This run uses the ASAP7 PDK with modified .lib files. The gates' delay, capacitance and power values were changed, so the results differ from those of the original ASAP7. The other PDK files (.lef, .gds, wire RC) are unchanged.

[src/rtl/core_pkg.sv]
`default_nettype none
// ============================================================================
//  Module      : core_pkg
//  Description : Shared constants for the RV32 multi-cycle sequencer and
//                its decoder: FSM state codes, NOP word and base opcodes.
//  Revision    : 1.0  initial release
// ============================================================================
package core_pkg;

   // Sequencer FSM state width and codes. Codes 5..7 are illegal.
   localparam int STATE_W = 3;

   localparam logic [2:0] FETCH  = 3'd0;
   localparam logic [2:0] DECODE = 3'd1;
   localparam logic [2:0] EXEC   = 3'd2;
   localparam logic [2:0] MEM    = 3'd3;
   localparam logic [2:0] WB     = 3'd4;

   // addi x0, x0, 0 -- loaded into the instruction register on reset so the
   // decoder never sees garbage before the first fetch completes.
   localparam logic [31:0] NOP_INST = 32'h00000013;

   // RV32I base opcodes shared with the decoder.
   localparam logic [6:0] OP_LUI    = 7'b0110111;
   localparam logic [6:0] OP_AUIPC  = 7'b0010111;
   localparam logic [6:0] OP_JAL    = 7'b1101111;
   localparam logic [6:0] OP_JALR   = 7'b1100111;
   localparam logic [6:0] OP_BRANCH = 7'b1100011;
   localparam logic [6:0] OP_LOAD   = 7'b0000011;
   localparam logic [6:0] OP_STORE  = 7'b0100011;
   localparam logic [6:0] OP_IMM    = 7'b0010011;
   localparam logic [6:0] OP_REG    = 7'b0110011;

   // Opcode field of an instruction word.
   function automatic logic [6:0] opcode_of(input logic [31:0] word);
      return word[6:0];
   endfunction

   // True for the five defined state codes.
   function automatic logic is_legal_state(input logic [STATE_W-1:0] s);
      return (s <= WB);
   endfunction

endpackage : core_pkg
`default_nettype wire

[src/rtl/core_sequencer_pc_next.sv]
`default_nettype none
// ============================================================================
//  Module      : pc_next
//  Description : Next-PC select and adder. Either pc + jump_offset (taken
//                branch) or pc + 4; both wrap modulo 2^32.
//  Revision    : 1.0  initial release
// ============================================================================
module pc_next
   import core_pkg::*;
(
   input  logic [31:0] pc,
   input  logic [31:0] jump_offset,
   input  logic        take,
   output logic [31:0] next_pc
);

   // Single adder with a muxed second operand; the carry out is dropped,
   // which gives the required wrap-around.
   logic [31:0] addend;

   // Pick the increment: signed offset for a taken branch, else 4.
   always_comb begin
      addend  = take ? jump_offset : 32'd4;
      next_pc = pc + addend;
   end

endmodule : pc_next
`default_nettype wire

[src/rtl/core_sequencer.sv]
`default_nettype none
// ============================================================================
//  Module      : core_sequencer
//  Description : Multi-cycle RV32 control sequencer. Fetches over an imem
//                handshake, holds the instruction register, walks
//                DECODE/EXEC/MEM/WB, issues one dmem transaction and one
//                register-file write strobe per instruction, and owns the
//                PC and retired-instruction counter.
//  Revision    : 1.0  initial release
// ============================================================================
module core_sequencer
   import core_pkg::*;
#(
   parameter logic [31:0] RESET_PC = 32'h00000000
) (
   input  logic               clk,
   input  logic               rst_n,
   // instruction memory
   output logic               imem_req,
   output logic [31:0]        imem_addr,
   input  logic               imem_ack,
   input  logic [31:0]        imem_rdata,
   // decoder interface
   output logic [31:0]        inst,
   input  logic               dec_w_en,
   input  logic               dec_mw_en,
   input  logic               dec_maddr_sel,
   input  logic               dec_jump_en,
   input  logic               br_taken,
   input  logic [31:0]        jump_offset,
   // data memory
   output logic               dmem_req,
   output logic               dmem_we,
   input  logic               dmem_ack,
   // register file
   output logic               rf_we,
   // status
   output logic [31:0]        pc,
   output logic [31:0]        retired,
   output logic [STATE_W-1:0] state
);

   logic [STATE_W-1:0] cur_state;
   logic [STATE_W-1:0] nxt_state;
   logic               store_q;     // store flag captured for the MEM phase
   logic               wr_en_q;     // write enable captured for the WB phase
   logic               take_branch;
   logic [31:0]        pc_plus;

   // --------------------------------------------------------------------
   // Next-PC datapath
   // --------------------------------------------------------------------
   assign take_branch = dec_jump_en & br_taken;

   pc_next u_pc_next (
      .pc          (pc),
      .jump_offset (jump_offset),
      .take        (take_branch),
      .next_pc     (pc_plus)
   );

   // Next-state logic; illegal codes fall back to FETCH.
   always_comb begin
      nxt_state = FETCH;
      case (cur_state)
         FETCH:   nxt_state = imem_ack ? DECODE : FETCH;
         DECODE:  nxt_state = EXEC;
         EXEC:    nxt_state = (dec_mw_en | dec_maddr_sel) ? MEM : WB;
         MEM:     nxt_state = dmem_ack ? WB : MEM;
         WB:      nxt_state = FETCH;
         default: nxt_state = FETCH;
      endcase
   end

   // State register.
   always_ff @(posedge clk or negedge rst_n) begin
      if (!rst_n) begin
         cur_state <= FETCH;
      end else begin
         cur_state <= nxt_state;
      end
   end

   // Capture the store flag on every edge that lands in MEM so dmem_we is a
   // pure function of flops (the decoder flag is stable for the whole
   // instruction, so this is equivalent to using it directly).
   always_ff @(posedge clk or negedge rst_n) begin
      if (!rst_n) begin
         store_q <= 1'b0;
      end else if (nxt_state == MEM) begin
         store_q <= dec_mw_en;
      end
   end

   // Capture the register-write enable on the edge that enters WB.
   always_ff @(posedge clk or negedge rst_n) begin
      if (!rst_n) begin
         wr_en_q <= 1'b0;
      end else if (nxt_state == WB) begin
         wr_en_q <= dec_w_en;
      end
   end

   // Instruction register: only an acknowledged fetch may load it.
   always_ff @(posedge clk or negedge rst_n) begin
      if (!rst_n) begin
         inst <= NOP_INST;
      end else if ((cur_state == FETCH) && imem_ack) begin
         inst <= imem_rdata;
      end
   end

   // PC and retired counter advance together at the end of writeback.
   always_ff @(posedge clk or negedge rst_n) begin
      if (!rst_n) begin
         pc      <= RESET_PC;
         retired <= 32'd0;
      end else if (cur_state == WB) begin
         pc      <= pc_plus;
         retired <= retired + 32'd1;
      end
   end

   // Handshake and strobe outputs decoded from state and captured flags
   // only, so no input reaches them combinationally.
   always_comb begin
      imem_req = (cur_state == FETCH);
      dmem_req = (cur_state == MEM);
      dmem_we  = (cur_state == MEM) & store_q;
      rf_we    = (cur_state == WB) & wr_en_q;
   end

   assign imem_addr = pc;
   assign state     = cur_state;

endmodule : core_sequencer
`default_nettype wire

[config.mk]
export PLATFORM = asap7
export DESIGN_NAME = core_sequencer
export DESIGN_NICKNAME = d
export VERILOG_FILES = /design/src/rtl/core_pkg.sv /design/src/rtl/core_sequencer_pc_next.sv /design/src/rtl/core_sequencer.sv
export SDC_FILE = /design/constraint.sdc
export NUM_CORES = 1
export LEC_CHECK = 0
export ABC_AREA = 0
export BUFFER_PORTS_ARGS = -buffer_cell BUFx2_ASAP7_75t_R
export CAP_MARGIN = 10
export CORE_MARGIN = 1
export CORE_UTILIZATION = 45
export CORNER = WC
export DETAILED_ROUTE_END_ITERATION = 8
export PLACE_DENSITY_LB_ADDON = 0.1
export SLEW_MARGIN = 20
export SYNTH_ARGS = -nofsm -noshare
export SYNTH_HDL_FRONTEND = slang
export SYNTH_SLANG_ARGS = --single-unit
export WC_NLDM_LIB_FILES = /design/modified/asap7sc7p5t_AO_RVT_SS_nldm_211120.lib /design/modified/asap7sc7p5t_INVBUF_RVT_SS_nldm_220122.lib /design/modified/asap7sc7p5t_OA_RVT_SS_nldm_211120.lib /design/modified/asap7sc7p5t_SIMPLE_RVT_SS_nldm_211120.lib /design/modified/asap7sc7p5t_SEQ_RVT_SS_nldm_220123.lib
[constraint.sdc]
# times in ps, capacitances in fF
create_clock -name clk -period 910 [get_ports clk]
set_input_delay 182 -clock clk [delete_from_list [all_inputs] [get_ports clk]]
set_output_delay 182 -clock clk [all_outputs]
set_load 10 [all_outputs]
[asap7_excerpts/config.mk]
# From asap7/config.mk (excerpt)
# A value set with ?= is a default, which the design's own settings replace.
export DONT_USE_CELLS          = *x1p*_ASAP7* *xp*_ASAP7*
export DONT_USE_CELLS          += SDF* ICG*
export IO_PLACER_H             ?= M4
export IO_PLACER_V             ?= M5
export PLACE_DENSITY ?= 0.60
export MIN_ROUTING_LAYER       ?= M2
export MIN_CLK_ROUTING_LAYER   ?= M4
export MAX_ROUTING_LAYER       ?= M7
[asap7_excerpts/tech.lef]
# From asap7/lef/asap7_tech_1x_201209.lef (excerpt)
LAYER M1
  TYPE ROUTING ;
  DIRECTION VERTICAL ;
  PITCH 0.036 ;
  WIDTH 0.018 ;
END M1
LAYER M2
  TYPE ROUTING ;
  DIRECTION HORIZONTAL ;
  WIDTH 0.018 ;
  PITCH 0.045 0.036 ;
END M2
LAYER M3
  TYPE ROUTING ;
  DIRECTION VERTICAL ;
  PITCH 0.036 ;
  WIDTH 0.018 ;
END M3
LAYER M4
  TYPE ROUTING ;
  DIRECTION HORIZONTAL ;
  PITCH 0.048 ;
  WIDTH 0.024 ;
END M4
LAYER M5
  TYPE ROUTING ;
  DIRECTION VERTICAL ;
  PITCH 0.048 ;
  WIDTH 0.024 ;
END M5
LAYER M6
  TYPE ROUTING ;
  DIRECTION HORIZONTAL ;
  PITCH 0.064 ;
  WIDTH 0.032 ;
END M6
LAYER M7
  TYPE ROUTING ;
  DIRECTION VERTICAL ;
  PITCH 0.064 ;
  WIDTH 0.032 ;
  TYPE ROUTING ;
  DIRECTION VERTICAL ;
END M7
# From asap7/lef/asap7sc7p5t_28_R_1x_220121a.lef (excerpt)
SITE asap7sc7p5t
  CLASS CORE ;
  SIZE 0.054 BY 0.270 ;
END asap7sc7p5t
[asap7_excerpts/setRC.tcl]
# From asap7/setRC.tcl (excerpt)
# kohm/um and fF/um, for estimates until the routed wires are extracted.
set_layer_rc -layer M2 -resistance 4.62311E-02 -capacitance 1.84542E-01
set_layer_rc -layer M3 -resistance 3.63251E-02 -capacitance 1.53955E-01
set_layer_rc -layer M4 -resistance 2.03083E-02 -capacitance 1.89434E-01
set_layer_rc -layer M5 -resistance 1.93005E-02 -capacitance 1.71593E-01
set_layer_rc -layer M6 -resistance 1.18619E-02 -capacitance 1.76146E-01
set_layer_rc -layer M7 -resistance 1.25311E-02 -capacitance 1.47030E-01
set_wire_rc -signal -resistance 3.23151E-02 -capacitance 1.73323E-01
set_wire_rc -clock -resistance 5.13971E-02 -capacitance 1.44549E-01
[asap7_excerpts/modified/cells.lib]
/* modified .lib (not the original values) */
/* Excerpt of the modified library that the flow read. It holds, for a selection of cell families,
   the type with the most instances after synthesis (run 1). It also covers part of the worst setup
   path after synthesis (run 1). Some of that path's arcs have their delay table, with only the
   index points near the path's slews and loads. Where several tables fit an arc's edges, the
   slowest sets its delay; tables that set no delay on this path are left out. The other tables are
   samples, cut to their first index points. Units and nominal conditions, the same in each file,
   are given once. Other cells, attributes and tables are omitted. */
/* /design/modified/asap7sc7p5t_AO_RVT_SS_nldm_211120.lib (modified) */
library (asap7sc7p5t_AO_RVT_SS_nldm_211120) {
  delay_model : table_lookup;
  capacitive_load_unit (1,ff);
  leakage_power_unit : "1pW";
  time_unit : "1ps";
  voltage_unit : "1V";
  input_threshold_pct_fall : 50;
  input_threshold_pct_rise : 50;
  nom_voltage : 0.63;
  output_threshold_pct_fall : 50;
  output_threshold_pct_rise : 50;
  slew_lower_threshold_pct_fall : 10;
  slew_lower_threshold_pct_rise : 10;
  slew_upper_threshold_pct_fall : 90;
  slew_upper_threshold_pct_rise : 90;
  lu_table_template (delay_template_7x7_x1) {
    variable_1 : input_net_transition;
    variable_2 : total_output_net_capacitance;
  }
  cell (AO21x1_ASAP7_75t_R) {
    area : 0.08748;
    leakage_power () {
      value : 3988.92;
    }
    pin (Y) {
      direction : output;
      function : "(A1 * A2) + (B)";
      max_capacitance : 46.08;
    }
    pin (A1) {
      direction : input;
      capacitance : 0.355009;
      rise_capacitance : 0.355009;
      fall_capacitance : 0.349871;
    }
    pin (A2) {
      direction : input;
      capacitance : 0.364494;
      rise_capacitance : 0.36433;
      fall_capacitance : 0.364494;
    }
    pin (B) {
      direction : input;
      capacitance : 0.365107;
      rise_capacitance : 0.362485;
      fall_capacitance : 0.365107;
    }
  }
  cell (AOI211x1_ASAP7_75t_R) {
    area : 0.17496;
    pin (Y) {
      direction : output;
      function : "(!A1 * !B * !C) + (!A2 * !B * !C)";
      max_capacitance : 46.08;
      timing () {
        related_pin : "A1";
        timing_sense : negative_unate;
        timing_type : combinational;
        cell_fall (delay_template_7x7_x1) {
          index_1 ("20, 40");
          index_2 ("1.44, 2.88");
          values ( \
            "25.2392, 35.9435", \
            "29.6693, 40.3514" \
          );
        }
      }
    }
    pin (A1) {
      direction : input;
      capacitance : 0.524904;
      rise_capacitance : 0.523112;
      fall_capacitance : 0.524904;
    }
    pin (A2) {
      direction : input;
      capacitance : 0.581575;
      rise_capacitance : 0.575019;
      fall_capacitance : 0.581575;
    }
    pin (B) {
      direction : input;
      capacitance : 0.56588;
      rise_capacitance : 0.559854;
      fall_capacitance : 0.56588;
    }
    pin (C) {
      direction : input;
      capacitance : 0.624042;
      rise_capacitance : 0.624042;
      fall_capacitance : 0.622075;
    }
  }
}
/* /design/modified/asap7sc7p5t_INVBUF_RVT_SS_nldm_220122.lib (modified) */
library (asap7sc7p5t_INVBUF_RVT_SS_nldm_211120) {
  lu_table_template (delay_template_7x7_x1) {
    variable_1 : input_net_transition;
    variable_2 : total_output_net_capacitance;
  }
  power_lut_template (power_template_7x7_x1) {
    variable_1 : input_transition_time;
    variable_2 : total_output_net_capacitance;
  }
  cell (BUFx2_ASAP7_75t_R) {
    area : 0.0729;
    leakage_power () {
      value : 2338.52;
    }
    pin (Y) {
      direction : output;
      function : "A";
      max_capacitance : 92.16;
      timing () {
        related_pin : "A";
        timing_sense : positive_unate;
        timing_type : combinational;
        cell_rise (delay_template_7x7_x1) {
          index_1 ("5, 10, 20, 40, 80");
          index_2 ("1.44, 2.88, 5.76, 11.52, 23.04");
          values ( \
            "30.0207, 36.5369, 48.4194, 71.3983, 116.87", \
            "32.3542, 38.8995, 50.6598, 73.7391, 119.112", \
            "36.7733, 43.2596, 55.1531, 78.1419, 123.653", \
            "45.1435, 51.655, 63.5595, 86.4451, 131.968", \
            "57.679, 64.3739, 76.4344, 99.4814, 144.855" \
          );
        }
      }
      internal_power () {
        related_pin : "A";
        rise_power (power_template_7x7_x1) {
          index_1 ("5, 10, 20");
          index_2 ("1.44, 2.88");
          values ( \
            "0.121871, 0.127422", \
            "0.120186, 0.125551", \
            "0.11648, 0.121026" \
          );
        }
      }
    }
    pin (A) {
      direction : input;
      capacitance : 0.49637;
      rise_capacitance : 0.49637;
      fall_capacitance : 0.496248;
    }
  }
  cell (INVx1_ASAP7_75t_R) {
    area : 0.04374;
    leakage_power () {
      value : 1598.18;
    }
    pin (Y) {
      direction : output;
      function : "!A";
      max_capacitance : 46.08;
      timing () {
        related_pin : "A";
        timing_sense : negative_unate;
        timing_type : combinational;
        cell_fall (delay_template_7x7_x1) {
          index_1 ("40, 80");
          index_2 ("0.72, 1.44");
          values ( \
            "15.987, 20.9448", \
            "21.5599, 28.7069" \
          );
        }
      }
    }
    pin (A) {
      direction : input;
      capacitance : 0.555615;
      rise_capacitance : 0.555615;
      fall_capacitance : 0.554988;
    }
  }
}
/* /design/modified/asap7sc7p5t_OA_RVT_SS_nldm_211120.lib (modified) */
library (asap7sc7p5t_OA_RVT_SS_nldm_211120) {
  lu_table_template (delay_template_7x7_x1) {
    variable_1 : input_net_transition;
    variable_2 : total_output_net_capacitance;
  }
  cell (OA211x2_ASAP7_75t_R) {
    area : 0.11664;
    pin (Y) {
      direction : output;
      function : "(A1 * B * C) + (A2 * B * C)";
      max_capacitance : 92.16;
      timing () {
        related_pin : "A1";
        timing_sense : positive_unate;
        timing_type : combinational;
        cell_rise (delay_template_7x7_x1) {
          index_1 ("10, 20");
          index_2 ("1.44, 2.88");
          values ( \
            "28.6316, 33.3828", \
            "30.7934, 35.5584" \
          );
        }
      }
    }
    pin (A1) {
      direction : input;
      capacitance : 0.343914;
      rise_capacitance : 0.342041;
      fall_capacitance : 0.343914;
    }
    pin (A2) {
      direction : input;
      capacitance : 0.365866;
      rise_capacitance : 0.365866;
      fall_capacitance : 0.365524;
    }
    pin (B) {
      direction : input;
      capacitance : 0.277356;
      rise_capacitance : 0.277356;
      fall_capacitance : 0.273551;
    }
    pin (C) {
      direction : input;
      capacitance : 0.285119;
      rise_capacitance : 0.285119;
      fall_capacitance : 0.279884;
    }
  }
  cell (OA21x2_ASAP7_75t_R) {
    area : 0.10206;
    leakage_power () {
      value : 3868.3;
    }
    pin (Y) {
      direction : output;
      function : "(A1 * B) + (A2 * B)";
      max_capacitance : 92.16;
    }
    pin (A1) {
      direction : input;
      capacitance : 0.389884;
      rise_capacitance : 0.386332;
      fall_capacitance : 0.389884;
    }
    pin (A2) {
      direction : input;
      capacitance : 0.412622;
      rise_capacitance : 0.412622;
      fall_capacitance : 0.41203;
    }
    pin (B) {
      direction : input;
      capacitance : 0.404022;
      rise_capacitance : 0.404022;
      fall_capacitance : 0.399416;
    }
  }
}
/* /design/modified/asap7sc7p5t_SIMPLE_RVT_SS_nldm_211120.lib (modified) */
library (asap7sc7p5t_SIMPLE_RVT_SS_nldm_211120) {
  lu_table_template (delay_template_7x7_x1) {
    variable_1 : input_net_transition;
    variable_2 : total_output_net_capacitance;
  }
  power_lut_template (power_template_7x7_x1) {
    variable_1 : input_transition_time;
    variable_2 : total_output_net_capacitance;
  }
  cell (AND2x2_ASAP7_75t_R) {
    area : 0.08748;
    leakage_power () {
      value : 2890.83;
    }
    pin (Y) {
      direction : output;
      function : "(A * B)";
      max_capacitance : 92.16;
      timing () {
        related_pin : "B";
        timing_sense : positive_unate;
        timing_type : combinational;
        cell_rise (delay_template_7x7_x1) {
          index_1 ("40, 80");
          index_2 ("2.88, 5.76");
          values ( \
            "37.1823, 45.4765", \
            "44.9682, 53.4216" \
          );
        }
      }
    }
    pin (A) {
      direction : input;
      capacitance : 0.393796;
      rise_capacitance : 0.393796;
      fall_capacitance : 0.384696;
    }
    pin (B) {
      direction : input;
      capacitance : 0.431541;
      rise_capacitance : 0.431101;
      fall_capacitance : 0.431541;
    }
  }
  cell (FAx1_ASAP7_75t_R) {
    area : 0.20412;
    pin (CON) {
      direction : output;
      function : "(!A * !B) + (!A * !CI) + (!B * !CI)";
      max_capacitance : 46.08;
      timing () {
        related_pin : "CI";
        timing_sense : negative_unate;
        timing_type : combinational;
        when : "(!A * B)";
        cell_rise (delay_template_7x7_x1) {
          index_1 ("20, 40");
          index_2 ("0.72, 1.44");
          values ( \
            "25.6103, 33.2293", \
            "30.5272, 38.0324" \
          );
        }
      }
    }
    pin (SN) {
      direction : output;
      function : "(A * B * !CI) + (A * !B * CI) + (!A * B * CI) + (!A * !B * !CI)";
      max_capacitance : 46.08;
    }
    pin (A) {
      direction : input;
      capacitance : 1.47965;
      rise_capacitance : 1.47965;
      fall_capacitance : 1.47675;
    }
    pin (B) {
      direction : input;
      capacitance : 1.619;
      rise_capacitance : 1.6181;
      fall_capacitance : 1.619;
    }
    pin (CI) {
      direction : input;
      capacitance : 1.22857;
      rise_capacitance : 1.22452;
      fall_capacitance : 1.22857;
    }
  }
  cell (MAJx2_ASAP7_75t_R) {
    area : 0.13122;
    leakage_power () {
      value : 5946.34;
    }
    pin (Y) {
      direction : output;
      function : "(A * B) + (A * C) + (B * C)";
      max_capacitance : 92.16;
    }
    pin (A) {
      direction : input;
      capacitance : 0.489174;
      rise_capacitance : 0.488923;
      fall_capacitance : 0.489174;
    }
    pin (B) {
      direction : input;
      capacitance : 0.920682;
      rise_capacitance : 0.91329;
      fall_capacitance : 0.920682;
    }
    pin (C) {
      direction : input;
      capacitance : 0.776706;
      rise_capacitance : 0.776706;
      fall_capacitance : 0.775204;
    }
  }
  cell (NAND2x1_ASAP7_75t_R) {
    area : 0.08748;
    leakage_power () {
      value : 2141.79;
    }
    pin (Y) {
      direction : output;
      function : "(!A) + (!B)";
      max_capacitance : 46.08;
      timing () {
        related_pin : "B";
        timing_sense : negative_unate;
        timing_type : combinational;
        cell_rise (delay_template_7x7_x1) {
          index_1 ("10, 20, 40");
          index_2 ("0.72, 1.44, 2.88");
          values ( \
            "14.9384, 20.2372, 30.3483", \
            "18.7764, 23.8821, 34.0976", \
            "24.7229, 31.4448, 41.9681" \
          );
        }
      }
    }
    pin (A) {
      direction : input;
      capacitance : 0.712172;
      rise_capacitance : 0.712172;
      fall_capacitance : 0.687163;
    }
    pin (B) {
      direction : input;
      capacitance : 0.711822;
      rise_capacitance : 0.711751;
      fall_capacitance : 0.711822;
    }
  }
  cell (NOR2x1_ASAP7_75t_R) {
    area : 0.08748;
    leakage_power () {
      value : 1839.44;
    }
    pin (Y) {
      direction : output;
      function : "(!A * !B)";
      max_capacitance : 46.08;
      timing () {
        related_pin : "A";
        timing_sense : negative_unate;
        timing_type : combinational;
        cell_rise (delay_template_7x7_x1) {
          index_1 ("5, 10, 20");
          index_2 ("0.72, 1.44, 2.88");
          values ( \
            "16.7336, 22.3138, 33.3522", \
            "18.6922, 24.3137, 35.3975", \
            "22.0826, 27.7462, 38.8974" \
          );
        }
      }
    }
    pin (A) {
      direction : input;
      capacitance : 0.714556;
      rise_capacitance : 0.69395;
      fall_capacitance : 0.714556;
    }
    pin (B) {
      direction : input;
      capacitance : 0.726297;
      rise_capacitance : 0.726297;
      fall_capacitance : 0.724988;
    }
  }
  cell (OR3x1_ASAP7_75t_R) {
    area : 0.08748;
    leakage_power () {
      value : 2247.25;
    }
    pin (Y) {
      direction : output;
      function : "(A) + (B) + (C)";
      max_capacitance : 46.08;
    }
    pin (A) {
      direction : input;
      capacitance : 0.494261;
      rise_capacitance : 0.494261;
      fall_capacitance : 0.493595;
    }
    pin (B) {
      direction : input;
      capacitance : 0.459813;
      rise_capacitance : 0.453878;
      fall_capacitance : 0.459813;
    }
    pin (C) {
      direction : input;
      capacitance : 0.460282;
      rise_capacitance : 0.452241;
      fall_capacitance : 0.460282;
    }
  }
  cell (OR4x1_ASAP7_75t_R) {
    area : 0.10206;
    pin (Y) {
      direction : output;
      function : "(A) + (B) + (C) + (D)";
      max_capacitance : 46.08;
      timing () {
        related_pin : "C";
        timing_sense : positive_unate;
        timing_type : combinational;
        cell_fall (delay_template_7x7_x1) {
          index_1 ("40, 80, 160");
          index_2 ("0.72, 1.44");
          values ( \
            "65.2657, 71.8828", \
            "71.9923, 78.7185", \
            "81.3266, 88.3668" \
          );
        }
      }
    }
    pin (A) {
      direction : input;
      capacitance : 0.498589;
      rise_capacitance : 0.498589;
      fall_capacitance : 0.496053;
    }
    pin (B) {
      direction : input;
      capacitance : 0.458892;
      rise_capacitance : 0.453133;
      fall_capacitance : 0.458892;
    }
    pin (C) {
      direction : input;
      capacitance : 0.455268;
      rise_capacitance : 0.448152;
      fall_capacitance : 0.455268;
    }
    pin (D) {
      direction : input;
      capacitance : 0.472451;
      rise_capacitance : 0.463762;
      fall_capacitance : 0.472451;
    }
  }
  cell (TIEHIx1_ASAP7_75t_R) {
    area : 0.04374;
    leakage_power () {
      value : 1.91848;
    }
    pin (H) {
      direction : output;
      function : "1";
    }
  }
  cell (XNOR2x2_ASAP7_75t_R) {
    area : 0.16038;
    leakage_power () {
      value : 6559.92;
    }
    pin (Y) {
      direction : output;
      function : "(A * B) + (!A * !B)";
      max_capacitance : 92.16;
      timing () {
        related_pin : "A";
        timing_sense : positive_unate;
        timing_type : combinational;
        when : "B";
        cell_rise (delay_template_7x7_x1) {
          index_1 ("5, 10");
          index_2 ("1.44, 2.88");
          values ( \
            "24.1694, 28.6299", \
            "25.1725, 29.6345" \
          );
        }
      }
      internal_power () {
        related_pin : "B";
        when : "!A";
        rise_power (power_template_7x7_x1) {
          index_1 ("5, 10, 20");
          index_2 ("1.44, 2.88, 5.76");
          values ( \
            "0.375747, 0.381107, 0.386297", \
            "0.372308, 0.377556, 0.382766", \
            "0.368917, 0.374195, 0.37943" \
          );
        }
      }
    }
    pin (A) {
      direction : input;
      capacitance : 0.766862;
      rise_capacitance : 0.76617;
      fall_capacitance : 0.766862;
    }
    pin (B) {
      direction : input;
      capacitance : 0.729972;
      rise_capacitance : 0.729972;
      fall_capacitance : 0.657601;
    }
  }
}
/* /design/modified/asap7sc7p5t_SEQ_RVT_SS_nldm_220123.lib (modified) */
library (asap7sc7p5t_SEQ_RVT_SS_nldm_220123) {
  lu_table_template (delay_template_7x7) {
    variable_1 : input_net_transition;
    variable_2 : total_output_net_capacitance;
  }
  power_lut_template (passive_power_template_7x1) {
    variable_1 : input_transition_time;
  }
  cell (DFFASRHQNx1_ASAP7_75t_R) {
    area : 0.37908;
    leakage_power () {
      value : 9650.58;
    }
    pin (QN) {
      direction : output;
      function : "IQN";
      max_capacitance : 46.08;
      timing () {
        related_pin : "CLK";
        timing_sense : non_unate;
        timing_type : rising_edge;
        cell_rise (delay_template_7x7) {
          index_1 ("5, 10");
          index_2 ("0.72, 1.44");
          values ( \
            "58.8207, 65.1627", \
            "60.2574, 66.6109" \
          );
        }
      }
    }
    pin (CLK) {
      direction : input;
      capacitance : 0.355865;
      rise_capacitance : 0.355865;
      fall_capacitance : 0.355385;
      internal_power () {
        when : "(!D * !RESETN * !SETN * !QN)";
        rise_power (passive_power_template_7x1) {
          index_1 ("5, 10");
          values ( \
            "0.303543, 0.301295" \
          );
        }
      }
    }
    pin (D) {
      direction : input;
      capacitance : 0.432805;
      rise_capacitance : 0.432805;
      fall_capacitance : 0.427788;
    }
    pin (RESETN) {
      direction : input;
      capacitance : 0.5773;
      rise_capacitance : 0.5773;
      fall_capacitance : 0.574874;
    }
    pin (SETN) {
      direction : input;
      capacitance : 0.841656;
      rise_capacitance : 0.841656;
      fall_capacitance : 0.841238;
    }
    ff (IQN,IQNN) {
      clear : "!SETN";
      clocked_on : "CLK";
      next_state : "!D";
      preset : "!RESETN";
    }
  }
}
(results with the modified .lib)
Cells and area after synthesis (run 1), for the excerpt's cell types --
Cells by type:
- BUFx2 | number 121, total area 8.821 um^2
- INVx1 | number 110, total area 4.811 um^2
- XNOR2x2 | number 103, total area 16.519 um^2
- DFFASRHQNx1 | number 101, total area 38.287 um^2
- AND2x2 | number 87, total area 7.611 um^2
- NOR2x1 | number 70, total area 6.124 um^2
- AO21x1 | number 62, total area 5.424 um^2
- OA21x2 | number 32, total area 3.266 um^2
- NAND2x1 | number 29, total area 2.537 um^2
- OA211x2 | number 27, total area 3.149 um^2
- OR3x1 | number 27, total area 2.362 um^2
- OR4x1 | number 17, total area 1.735 um^2
- MAJx2 | number 16, total area 2.100 um^2
- AOI211x1 | number 2, total area 0.350 um^2
- FAx1 | number 1, total area 0.204 um^2
- TIEHIx1 | number 1, total area 0.044 um^2
- types not in the excerpt (21) | number 178, total area 21.112 um^2
- all cells | number 984, total area 124.455 um^2

Worst setup path after synthesis (run 1), arc by arc --
OpenSTA, ideal clock, no wires.
Launch: path type in2reg, input arrival 182.0 ps
Arc by arc:
- BUFx2 | arc A -> Y, edges rise -> rise, input transition 0.0 ps, load capacitance 4.23 fF, arc delay 39.8 ps, arrival at the output 221.8 ps
- AND2x2 | arc B -> Y, edges rise -> rise, input transition 44.0 ps, load capacitance 3.37 fF, arc delay 39.4 ps, arrival at the output 261.2 ps
- BUFx2 | arc A -> Y, edges rise -> rise, input transition 26.7 ps, load capacitance 5.11 fF, arc delay 55.3 ps, arrival at the output 316.5 ps
- BUFx2 | arc A -> Y, edges rise -> rise, input transition 51.6 ps, load capacitance 3.72 fF, arc delay 58.8 ps, arrival at the output 375.3 ps
- BUFx2 | arc A -> Y, edges rise -> rise, input transition 40.7 ps, load capacitance 4.70 fF, arc delay 59.4 ps, arrival at the output 434.7 ps
- BUFx2 | arc A -> Y, edges rise -> rise, input transition 48.3 ps, load capacitance 5.77 fF, arc delay 66.3 ps, arrival at the output 501.0 ps
- NAND2x1 | arc B -> Y, edges rise -> fall, input transition 57.6 ps, load capacitance 1.23 fF, arc delay 25.6 ps, arrival at the output 526.6 ps
- FAx1 | arc CI -> CON, edges fall -> rise, input transition 28.9 ps, load capacitance 1.32 fF, arc delay 34.1 ps, arrival at the output 560.7 ps
- INVx1 | arc A -> Y, edges rise -> fall, input transition 57.6 ps, load capacitance 0.69 fF, arc delay 18.2 ps, arrival at the output 578.8 ps
- OA211x2 | arc B -> Y, edges fall -> fall, input transition 18.8 ps, load capacitance 0.56 fF, arc delay 39.0 ps, arrival at the output 617.8 ps
- AOI221x1 | arc C -> Y, edges fall -> rise, input transition 14.6 ps, load capacitance 1.15 fF, arc delay 21.0 ps, arrival at the output 638.8 ps
- AND3x1 | arc A -> Y, edges rise -> rise, input transition 35.8 ps, load capacitance 0.70 fF, arc delay 33.9 ps, arrival at the output 672.8 ps
- OA211x2 | arc A1 -> Y, edges rise -> rise, input transition 16.9 ps, load capacitance 2.45 fF, arc delay 33.4 ps, arrival at the output 706.2 ps
- AO21x1 | arc A1 -> Y, edges rise -> rise, input transition 21.5 ps, load capacitance 2.03 fF, arc delay 31.3 ps, arrival at the output 737.5 ps
- AOI211x1 | arc A1 -> Y, edges rise -> fall, input transition 29.2 ps, load capacitance 2.66 fF, arc delay 36.3 ps, arrival at the output 773.8 ps
- OR4x1 | arc C -> Y, edges fall -> fall, input transition 55.2 ps, load capacitance 0.28 fF, arc delay 63.8 ps, arrival at the output 837.5 ps
- OA211x2 | arc C -> Y, edges fall -> fall, input transition 19.1 ps, load capacitance 0.71 fF, arc delay 41.4 ps, arrival at the output 879.0 ps
- NAND2x1 | arc B -> Y, edges fall -> rise, input transition 15.2 ps, load capacitance 0.43 fF, arc delay 14.8 ps, arrival at the output 893.8 ps
At the end point: data arrival time 893.8 ps, required time 882.1 ps, slack -11.7 ps

(results with the modified .lib)
==> results of run 1 <==
-- worst max path at each step --
| stage | from | to | slack [ps] | cells past startpoint |
|---|---|---|---|---|
| final | state[1]$_DFF_PN0_ | retired[30]$_DFFE_PN0P_ | 194 | 10 |
| after global routing | state[1]$_DFF_PN0_ | retired[30]$_DFFE_PN0P_ | 172 | 10 |
| after CTS | state[1]$_DFF_PN0_ | retired[30]$_DFFE_PN0P_ | 191 | 10 |
| after floorplan | br_taken | imem_addr[24]$_DFFE_PN0P_ | 0.4 | 18 |
| after global placement | br_taken | imem_addr[28]$_DFFE_PN0P_ | 189 | 12 |
| after detailed placement | br_taken | imem_addr[28]$_DFFE_PN0P_ | 185 | 12 |
-- metrics by stage --
| step | cells | worst slack (ps) |
|---|---|---|
| CTS | 1315 | 191.0 |
| finish | 1317 | 193.5 |
| global placement | 1299 | 188.6 |
| detailed placement | 1299 | 184.5 |
| floorplan | 1084 | 0.4149 |
| global route | 1317 | 171.7 |
-- routing by layer --
layer,track usage [%],vias up
M7,0,-
M6,0,0
M5,3.146,0
M4,2.548,123
M3,17.14,451
M2,23.17,5028
M1,-,3528
-- where the power goes --
part	switching [mW]	internal (mW)	total [mW]
Clock	0.0349	0.0204	0.0554
Sequential	0.0364	0.205	0.242
Combinational	0.334	0.216	0.552
-- state kept, by name, indices dropped and copies added, names as in the netlist --
name       cells
imem_addr     32
inst          32
retired       32
state          3
store_q        1
wr_en_q        1
-- cells in the mapped netlist (5+ instances only) --
cell	n	share of area [%]
BUFx2	121	7.1
INVx1	110	3.9
XNOR2x2	103	13
DFFASRHQNx1	101	31
AND2x2	87	6.1
NOR2x1	70	4.9
AO21x1	62	4.4
AND3x1	32	2.2
OA21x2	32	2.6
NAND2x1	29	2.0
OA211x2	27	2.5
OR3x1	27	1.9
AO32x1	26	2.4
OR2x2	25	1.8
OAI21x1	24	2.2
AO22x1	20	2.1
OR4x1	17	1.4
MAJx2	16	1.7
AOI22x1	8	0.94
OA22x2	7	0.82
AOI21x1	6	0.56
OAI22x1	5	0.59
-- layout make-up --
| cell class | count | area (sq um) | share of cell area (%) |
|---|---|---|---|
| inverters | 110 | 4.811 | 3.384 |
| tie cells | 101 | 4.418 | 3.107 |
| multi-input cells | 650 | 72.40 | 50.92 |
| clock inverters | 5 | 0.9477 | 0.6665 |
| flip-flops and latches | 101 | 38.29 | 26.93 |
| well taps | 122 | 3.558 | 2.502 |
| clock buffers | 11 | 1.166 | 0.8203 |
| repair buffers | 217 | 16.59 | 11.67 |
-- kinds of logic after synthesis --
family	synth area share, %
buffers and inverters	11.02
AND/OR/NAND/NOR	21.18
adder cells (fa/ha/maj)	1.851
AO/OA/AOI/OAI	21.47
flip-flops	30.76
other	0.03515
XOR/XNOR	13.67
-- worst max-delay path, delay by kind of cell (launching register included) --
kind	cells	cell delay (ps)
XOR/XNOR	1	15
flip-flops	1	91
AND/OR/NAND/NOR	9	592
==> summary.md, run 1 <==
| Metric | Value |
|---|---|
| Die Ht | 18.63 um |
| Pwr per Cell Area | 5976 nW/um^2 |
| Unrepaired setup endpoints after global routing | no |
| Total power draw | around 0.85 mW |
| Post-cts repair resize count | 0 |
| Most common cell after layout, fill and taps aside | BUFx2 |
| Root Driver | BUFx4 |
| Pleak | about 2700 nW |
| Worst EP arrival | around 820 ps |
| Hold_ws | 58.69 ps |
| # Max-Cap Violations | 0 |
| Placed cell area | 139.4 sq um |
| Io pins | 208 |
| Via density | ~6.9 |
| Nets | 1,264 |
| Ys flop type | DFFASRHQNx1 |
| Peak supply drop | 3.623 mV |
| Yosys warning count | 1 |
| Internal reg-to-reg setup slack | 194 ps |
| All-Layer GR Usage | a little under a tenth |
| Layout area overhead | 14.25% |
| Cells after Synth | 984 |
| CTS Sinks | 101 |
| Most frequent cells in the layout | BUFx2, INVx1, XNOR2x2 |
| Hpwl dp | around 2.1 mm |
| Least-Margin Pin Slew | 217.1 ps |
| Final wirelength | 2.696 mm |
| Total length of routed M3 wires | 1.203 mm |
| Synth async-reset ratio | between 90% and 100% |
| Register area share after synthesis | between 30 and 40% |
| Worst setup EP type | flop |
| Via count | 9,130 |
| Die footprint | 347.1 sq um |
| Tcrit/Tclk final | about 79% |
| Htree depth | 3 |
| DRC violations left | 0 |
| Run status | completed |
| Congestion Overflow GR | 0 |
| Setup repair bufs after CTS | 0 |
| Min cycle time layout | 716.5 ps |
| Crit-path cells | NAND2x1 > OR5x1 > OR3x1 > OR3x1 > OR3x1 > OR3x1 > OR3x1 > OR4x1 > OR3x1 > XNOR2x1 |
| M2 WL | 1.150 mm |
| Critical path launch point type | flop |
| DR iter-0 viols | 234 |
| CP most frequent cell | OR3x1 |
| TritonCTS clock tree | done |
| Ratio of cells with drive above 1 in the final layout | 45.10% |
| Post-synth cell types | 37 |
| 1st-pass router iterations | 4 |
| Max Freq | 1396 MHz |
| Clock Skew | around 9.4 ps |
| Top routing layer in use | M5 |
| Setup TNS | 0 ps |
| Skew-Pair Late Insertion Delay | 125 ps |
| Global-route wire length before repair | 4.180 mm |
| Reg-to-reg startpoint | state[1]$_DFF_PN0_ |
| Count of final max-slew check failures | 0 |
| M4 wire len | 217 um |
| Worst slew margin | between 30% and 40% |
| Mapped Avg Cell Area | 0.1265 sq um |
| Starting Density | 45.58% |
| Cts hold-fix bufs | 0 |
| Worst Hold Class | primary input to asynchronous set/reset pin |
| N_diodes | 0 |
| Clk slew on worst S/H paths | 54 ps |
| Synth Cell Area | 124.5 sq um |
| Fill cell count | 1,571 |
| CP max stage cell | OR5x1 |
| Design area | 142.2 sq um |
| Final Hold Fails | 0 |
| Max stage delay on crit path | 95 ps |
| Core Rows | 61 |
| Largest net degree at the start of global routing | 65 |
| Die Wd | around 19 um |
| Crit Path Category | flop to flop |
| Worst Reg-to-Reg Cells | 10 |
| Crit Path Max Fanout | 8 |
| Final core utilization | 52.07% |
| Buffers on Ports | 207 |
| Total CTS buffers | 9 |
| GP Congestion | 0.5591 |
| Placeable Area | between 200 and 300 sq um |
| Clock Tree Buf Depth | 2 |
| R2r endpoint | retired[30]$_DFFE_PN0P_ |
| Setup Viol. Count Final | 0 |
| Post-DRT Antenna Nets | 0 |
| Seq cells post-synth | 101 |
| WP data required | 1014 ps |
| Vias in the first global route | 8,371 |
| Wire length per cell | between 2 and 2.5 um |
Note: power is estimated with default switching activity, not from simulation.
==> run 2: changes to the inputs <==
Clock period 910 ps to 710 ps, I/O delays scaled along.
(results with the modified .lib)
==> summary.md, run 2 (same netlist as run 1, synthesis figures left out) <==
| Metric | Value |
|---|---|
| Run status | completed |
| Core Rows | 61 (unchanged) |
| Setup repair bufs after CTS | 0 (unchanged) |
| Tcrit/Tclk final | 93.83% (+15 points) |
| Least-Margin Pin Slew | 208.7 ps (-8.407 ps) |
| Final Hold Fails | 0 (unchanged) |
| Ratio of cells with drive above 1 in the final layout | 45.46% (+0.36 points) |
| CTS Sinks | 101 (unchanged) |
| Wire length per cell | 2.060 um (+0.62%) |
| Most frequent cells in the layout | BUFx2, INVx1, XNOR2x2 |
| Congestion Overflow GR | 0 (unchanged) |
| Vias in the first global route | 8,439 (+0.81%) |
| Die Ht | 18.63 um (unchanged) |
| Buffers on Ports | 207 (unchanged) |
| P_int | 0.5711 mW (+29%) |
| Seq pwr share | 28.4% (about the same) |
| Post-cts repair resize count | 0 (unchanged) |
| Skew-Pair Late Insertion Delay | 124 ps (about the same) |
| Setup TNS | 0 ps (unchanged) |
| Design area | 142.2 sq um (about the same) |
| Crit Path Max Fanout | 6 (-2) |
| Via density | 6.977 (+0.64%) |
| Die footprint | 347.1 sq um (unchanged) |
| Via count | 9,230 (+1.1%) |
| DR iter-0 viols | 281 (+20%) |
| Worst Hold Class | primary input to flop |
| Starting Density | 45.58% (unchanged) |
| Clock Skew | 9.635 ps (+0.1983 ps) |
| Pleak | 2695 nW (+0.74%) |
| Internal reg-to-reg setup slack | 44 ps (-150 ps) |
| Worst setup EP type | flop |
| GP Congestion | 0.5614 (+0.41%) |
| 1st-pass router iterations | 4 (unchanged) |
| Hold_ws | 44.11 ps (-14.57 ps) |
| Nets | 1,270 (+0.47%) |
| # Max-Cap Violations | 0 (unchanged) |
| Peak supply drop | 3.803 mV (+5.0%) |
| Clk slew on worst S/H paths | 55 ps (+2 ps) |
| Root Driver | BUFx4 |
| Clock Tree Buf Depth | 2 (unchanged) |
| Setup Viol. Count Final | 0 (unchanged) |
| Placed cell area | 140.3 sq um (+0.66%) |
| WP data required | 813 ps (-200 ps) |
| DRC violations left | 0 (unchanged) |
| Die Wd | 18.63 um (unchanged) |
| Io pins | 208 (unchanged) |
| Pwr per Cell Area | 7686 nW/um^2 (+29%) |
| Clock share of power | 6.8% (+0.3 points) |
| Logic gate share of total power | 64.8% (-0.2 points) |
| Post-DRT Antenna Nets | 0 (unchanged) |
| Min cycle time layout | 666.2 ps (-50.26 ps) |
| TritonCTS clock tree | done |
| Count of final max-slew check failures | 0 (unchanged) |
| Total CTS buffers | 9 (unchanged) |
| Layout area overhead | 14.29% (about the same) |
| Final wirelength | 2.725 mm (+1.1%) |
| Unrepaired setup endpoints after global routing | no |
| N_diodes | 0 (unchanged) |
| Worst slew margin | 34.77% (+2.6 points) |
| Final core utilization | 52.10% (about the same) |
| Worst EP arrival | 769 ps (-51 ps) |
| Critical path launch point type | flop |
| Hpwl dp | 2.108 mm (+2.4%) |
| Switch Pwr | 0.5194 mW (+28%) |
| Max Freq | 1501 MHz (+7.5%) |
| Cts hold-fix bufs | 0 (unchanged) |
| Largest net degree at the start of global routing | 44 (-32%) |
| Placeable Area | 273.0 sq um (unchanged) |
| Crit Path Category | flop to flop |
| All-Layer GR Usage | 9.486% (+0.18 points) |
| Htree depth | 3 (unchanged) |
| Net Sw Frac | 47.51% (-0.22 points) |
| Most common cell after layout, fill and taps aside | BUFx2 |
| Global-route wire length before repair | 4.265 mm (+2.0%) |
[run 2: changes by cell type in the layout (fill, tap and decap cells not counted), sizes merged]
cell     before  now
CKINVDC       2    0
INV         113  115
BUF         228  234
[run 2: critical path: stages (launching register included)]
cell and delay, ps:
DFFASRHQNx1 90, NAND2x1 33, OR5x1 95, OR3x1 61, OR3x1 58, OR3x1 55
OR3x1 59, OR3x1 55, OR4x1 70, OR3x1 56, XNOR2x1 15
[run 2: power by group through the flow]
stage	logic (mW)	registers, mW	clock network [mW]
floorplan	0.648	0.309	0
global placement	0.708	0.315	0
detailed placement	0.710	0.316	0
CTS	0.712	0.311	0.0775
global route	0.735	0.315	0.0817
finish	0.708	0.310	0.0748
[run 2: cell type report]
| cell class | count | area [sq um] |
|---|---|---|
| well taps | 122 | 3.558 |
| fillers | 1587 | 130.8 |
| tie cells | 101 | 4.418 |
| clock inverters | 5 | 0.4811 |
| clock buffers | 11 | 1.414 |
| repair buffers | 223 | 16.75 |
| flip-flops and latches | 101 | 38.29 |
| inverters | 110 | 4.811 |
| multi-input cells | 650 | 72.52 |
[run 2: worst paths after layout]
check	from	to	depth (start not counted)
worst max-delay path	state[1]$_DFF_PN0_	retired[30]$_DFFE_PN0P_	10
worst min-delay path	imem_rdata[4]	inst[4]$_DFFE_PN1P_	2
worst max register to register	state[1]$_DFF_PN0_	retired[30]$_DFFE_PN0P_	10
worst min register to register	inst[2]$_DFFE_PN0P_	inst[2]$_DFFE_PN0P_	2
max in group asynchronous	rst_n	imem_addr[28]$_DFFE_PN0P_	2
min in group asynchronous	rst_n	inst[10]$_DFFE_PN0P_	1
[run 2: per-stage QoR]
step | instances | worst slack [ps] | power (mW)
5_1_grt | 1323 | 25.80 | 1.132
3_3_place_gp | 1305 | 23.10 | 1.023
2_1_floorplan | 1084 | -23.46 | 0.9563
3_5_place_dp | 1307 | 15.86 | 1.026
4_1_cts | 1323 | 43.22 | 1.100
6_report | 1323 | 43.81 | 1.093
[run 2: layer usage]
layer / routed length, um / share of wire (%) / up-vias / track usage [%]
M1: - / - / 3540 / -
M2: 1138 / 42 / 5109 / 23.86
M3: 1240 / 46 / 453 / 17.35
M4: 225 / 8.3 / 128 / 2.662
M5: 121 / 4.4 / 0 / 3.005
M6: 0 / 0 / 0 / 0
M7: 0 / 0 / - / 0
==> run 3: changes to the inputs <==
Settings changed: ABC_AREA 0 to 1, SLEW_MARGIN 20 to unset.
(results with the modified .lib)
==> summary.md, run 3 <==
| Metric | Value |
|---|---|
| M4 wire len | 271 um (+20%) |
| TritonCTS clock tree | done |
| Setup ws final | 98.16 ps (+54.36 ps) |
| Setup WS pre-CTS | 140.4 ps (+124.5 ps) |
| Via count | 8,823 (-4.4%) |
| Final core utilization | 52.19% (+0.097 points) |
| Largest net degree at the start of global routing | 66 (+50%) |
| Crit Path Category | flop to output pin |
| Hpwl dp | 2.090 mm (-0.85%) |
| Placeable Area | 265.9 sq um (-2.6%) |
| Yosys warning count | 1 (unchanged) |
| Most common cell after layout, fill and taps aside | BUFx2 |
| Leading area contributor after synthesis | DFFASRHQNx1 |
| Wire length per cell | 1.958 um (-5.0%) |
| Most frequent cells in the layout | BUFx2, INVx1, AND3x1 |
| Io pins | 208 (unchanged) |
| Vias in the first global route | 8,306 (-1.6%) |
| Htree depth | 3 (unchanged) |
| Peak supply drop | 3.671 mV (-3.5%) |
| Die Ht | 18.48 um (-0.81%) |
| 1st-pass router iterations | 4 (unchanged) |
| Nets | 1,293 (+1.8%) |
| Skew-Pair Late Insertion Delay | 125 ps (about the same) |
| DRC violations left | 0 (unchanged) |
| Clk slew on worst S/H paths | 53 ps (-3 ps) |
| Layout area overhead | 13.58% |
| Die footprint | 341.5 sq um (-1.6%) |
| Cts hold-fix bufs | 0 (unchanged) |
| Congestion Overflow GR | 0 (unchanged) |
| Seq cells post-synth | 101 (unchanged) |
| Pleak | 2622 nW (-2.7%) |
| Cell with the most instances after synthesis | INVx1 |
| Setup Viol. Count Final | 0 (unchanged) |
| Fill cell count | 1,614 (+1.7%) |
| Commonest cells post-synth | INVx1, AND3x1, DFFASRHQNx1 |
| Synth Cell Area | 122.2 sq um (-1.8%) |
| Clock Skew | 10.77 ps (+1.139 ps) |
| All-Layer GR Usage | 9.350% (-0.14 points) |
| Least-Margin Pin Slew | 247.3 ps (+38.57 ps) |
| Worst EP arrival | 470 ps (-300 ps) |
| Starting Density | 45.95% (+0.37 points) |
| Post-synth cell types | 37 (unchanged) |
| N_diodes | 0 (unchanged) |
| Via density | 6.565 (-5.9%) |
| Run status | completed |
| Total CTS buffers | 9 (unchanged) |
| CTS Sinks | 101 (unchanged) |
| Final Hold Fails | 0 (unchanged) |
| Setup repair bufs after CTS | 0 (unchanged) |
| Total power draw | 0.9810 mW (-10%) |
| Setup TNS | 0 ps (unchanged) |
| Mapped Avg Cell Area | 0.1214 sq um (-4.0%) |
| Total length of routed M3 wires | 1.183 mm (-4.6%) |
| GP Congestion | 0.5780 (+3.0%) |
| Clock Tree Buf Depth | 2 (unchanged) |
| Crit Path Max Fanout | 16 (+10) |
| DR iter-0 viols | 157 (-44%) |
| Count of final max-slew check failures | 0 (unchanged) |
| Die Wd | 18.48 um (-0.81%) |
| Root Driver | BUFx4 |
| Post-cts repair resize count | 0 (unchanged) |
| Buffers on Ports | 207 (unchanged) |
| Global-route wire length before repair | 4.149 mm (-2.7%) |
| Worst setup EP type | output pin |
| Unrepaired setup endpoints after global routing | no |
| # Max-Cap Violations | 0 (unchanged) |
| Cells after Synth | 1,007 (+2.3%) |
| Synth top area share | 31.33% (+0.57 points) |
| Post-DRT Antenna Nets | 0 (unchanged) |
| Worst Hold Class | primary input to flop |
| WP data required | 568 ps (-245 ps) |
| Core Rows | 60 (-1.6%) |
| Final wirelength | 2.631 mm (-3.4%) |
| Ratio of cells with drive above 1 in the final layout | 30.23% (-15 points) |
| Register area share after synthesis | 31.33% (+0.57 points) |
| M2 WL | 1.081 mm (-5.0%) |
| Min cycle time layout | 611.8 ps (-54.36 ps) |
| Pwr per Cell Area | 7067 nW/um^2 (-8.0%) |
| Tcrit/Tclk final | 86.17% (-7.7 points) |
| Top cells by area, synth | DFFASRHQNx1, OAI21x1, AND3x1 |
| Synth async-reset ratio | 100.0% (unchanged) |
| Ys flop type | DFFASRHQNx1 |
| Critical path launch point type | flop |
| Max Freq | 1634 MHz (+8.9%) |
| Worst slew margin | 22.72% (-12 points) |
==> run 3: changes by cell type after synthesis, sizes merged, moves of 19 or more <==
cell   change
AND2      -43
AND3      +73
AO21      +19
AO22      -20
AO32      -25
AOI21     +41
INV       +46
NAND2     +64
OA211     -27
OAI21     +62
OR2       -25
OR3       -25
XNOR2     -90
XOR2      +64
==> run 3: path summary, 6_finish.rpt <==
path                                          start                        to  slack, ps  depth (start not counted)
setup / recovery                 state[2]$_DFF_PN0_                     rf_we         98                          5
hold / removal                             dec_w_en       wr_en_q$_DFFE_PN0P_         47                          2
setup reg to reg                 state[2]$_DFF_PN0_   retired[19]$_DFFE_PN0P_        210                          8
hold reg to reg            imem_addr[3]$_DFFE_PN0P_  imem_addr[3]$_DFFE_PN0P_         60                          1
max in group asynchronous                     rst_n   retired[29]$_DFFE_PN0P_        464                          2
min in group asynchronous                     rst_n      inst[15]$_DFFE_PN0P_         48                          1
==> run 3: critical path: stages (launching register included) <==
cell         delay (ps)
DFFASRHQNx1          93
INVx2                20
AND3x1               91
INVx2                39
NOR2x1               25
BUFx2                78
==> run 3: layout make-up <==
class	count	area, sq um	area share [%]
Tie cell	101	4.418	3.183
Multi-Input combinational cell	637	67.72	48.79
Inverter	156	6.867	4.947
Tap cell	120	3.499	2.521
Timing Repair Buffer	213	15.70	11.31
Clock inverter	5	0.9914	0.7143
Clock buffer	11	1.312	0.9454
Sequential cell	101	38.29	27.58
==> run 3: cells by family (layout without fill, tap and decap cells) <==
| group | Yosys count | after routing | share of synthesized area [%] |
|---|---|---|---|
| and+or+nand+nor | 320 | 320 | 24.05 |
| other | 1 | 101 | 0.03579 |
| AOI/OAI and AO/OA | 233 | 233 | 20.16 |
| buffers and inverters | 268 | 385 | 13.22 |
| DFF | 101 | 101 | 31.33 |
| xor gates and xnor gates | 80 | 80 | 10.71 |
| adders and majority gates | 4 | 4 | 0.4891 |
==> run 3: routing by layer <==
metal  part of all wire, %  vias to the layer above  GRT usage (%)
M7                       0                        -              0
M6                       0                        0              0
M5                     3.6                        0          2.474
M4                      10                      111          3.764
M3                      45                      486          17.55
M2                      41                     4804          22.35
M1                       -                     3422              -
==> run 3: power breakdown <==
part	internal, mW	switching (mW)
Sequential	0.250	0.0198
Combinational	0.202	0.432
Clock	0.0301	0.0452
Total	0.482	0.496
==> run 3: through the flow <==
| step | hold slack [ps] | instances | cell area (sq um) |
|---|---|---|---|
| 6_report | 47.37 | 1344 | 138.8 |
| 5_1_grt | 37.01 | 1344 | 138.8 |
| 4_1_cts | 41.82 | 1344 | 138.8 |
| 3_5_place_dp | 60.88 | 1328 | 136.5 |
| 3_3_place_gp | 61.03 | 1328 | 136.5 |
| 2_1_floorplan | 57.58 | 1107 | 126.6 |
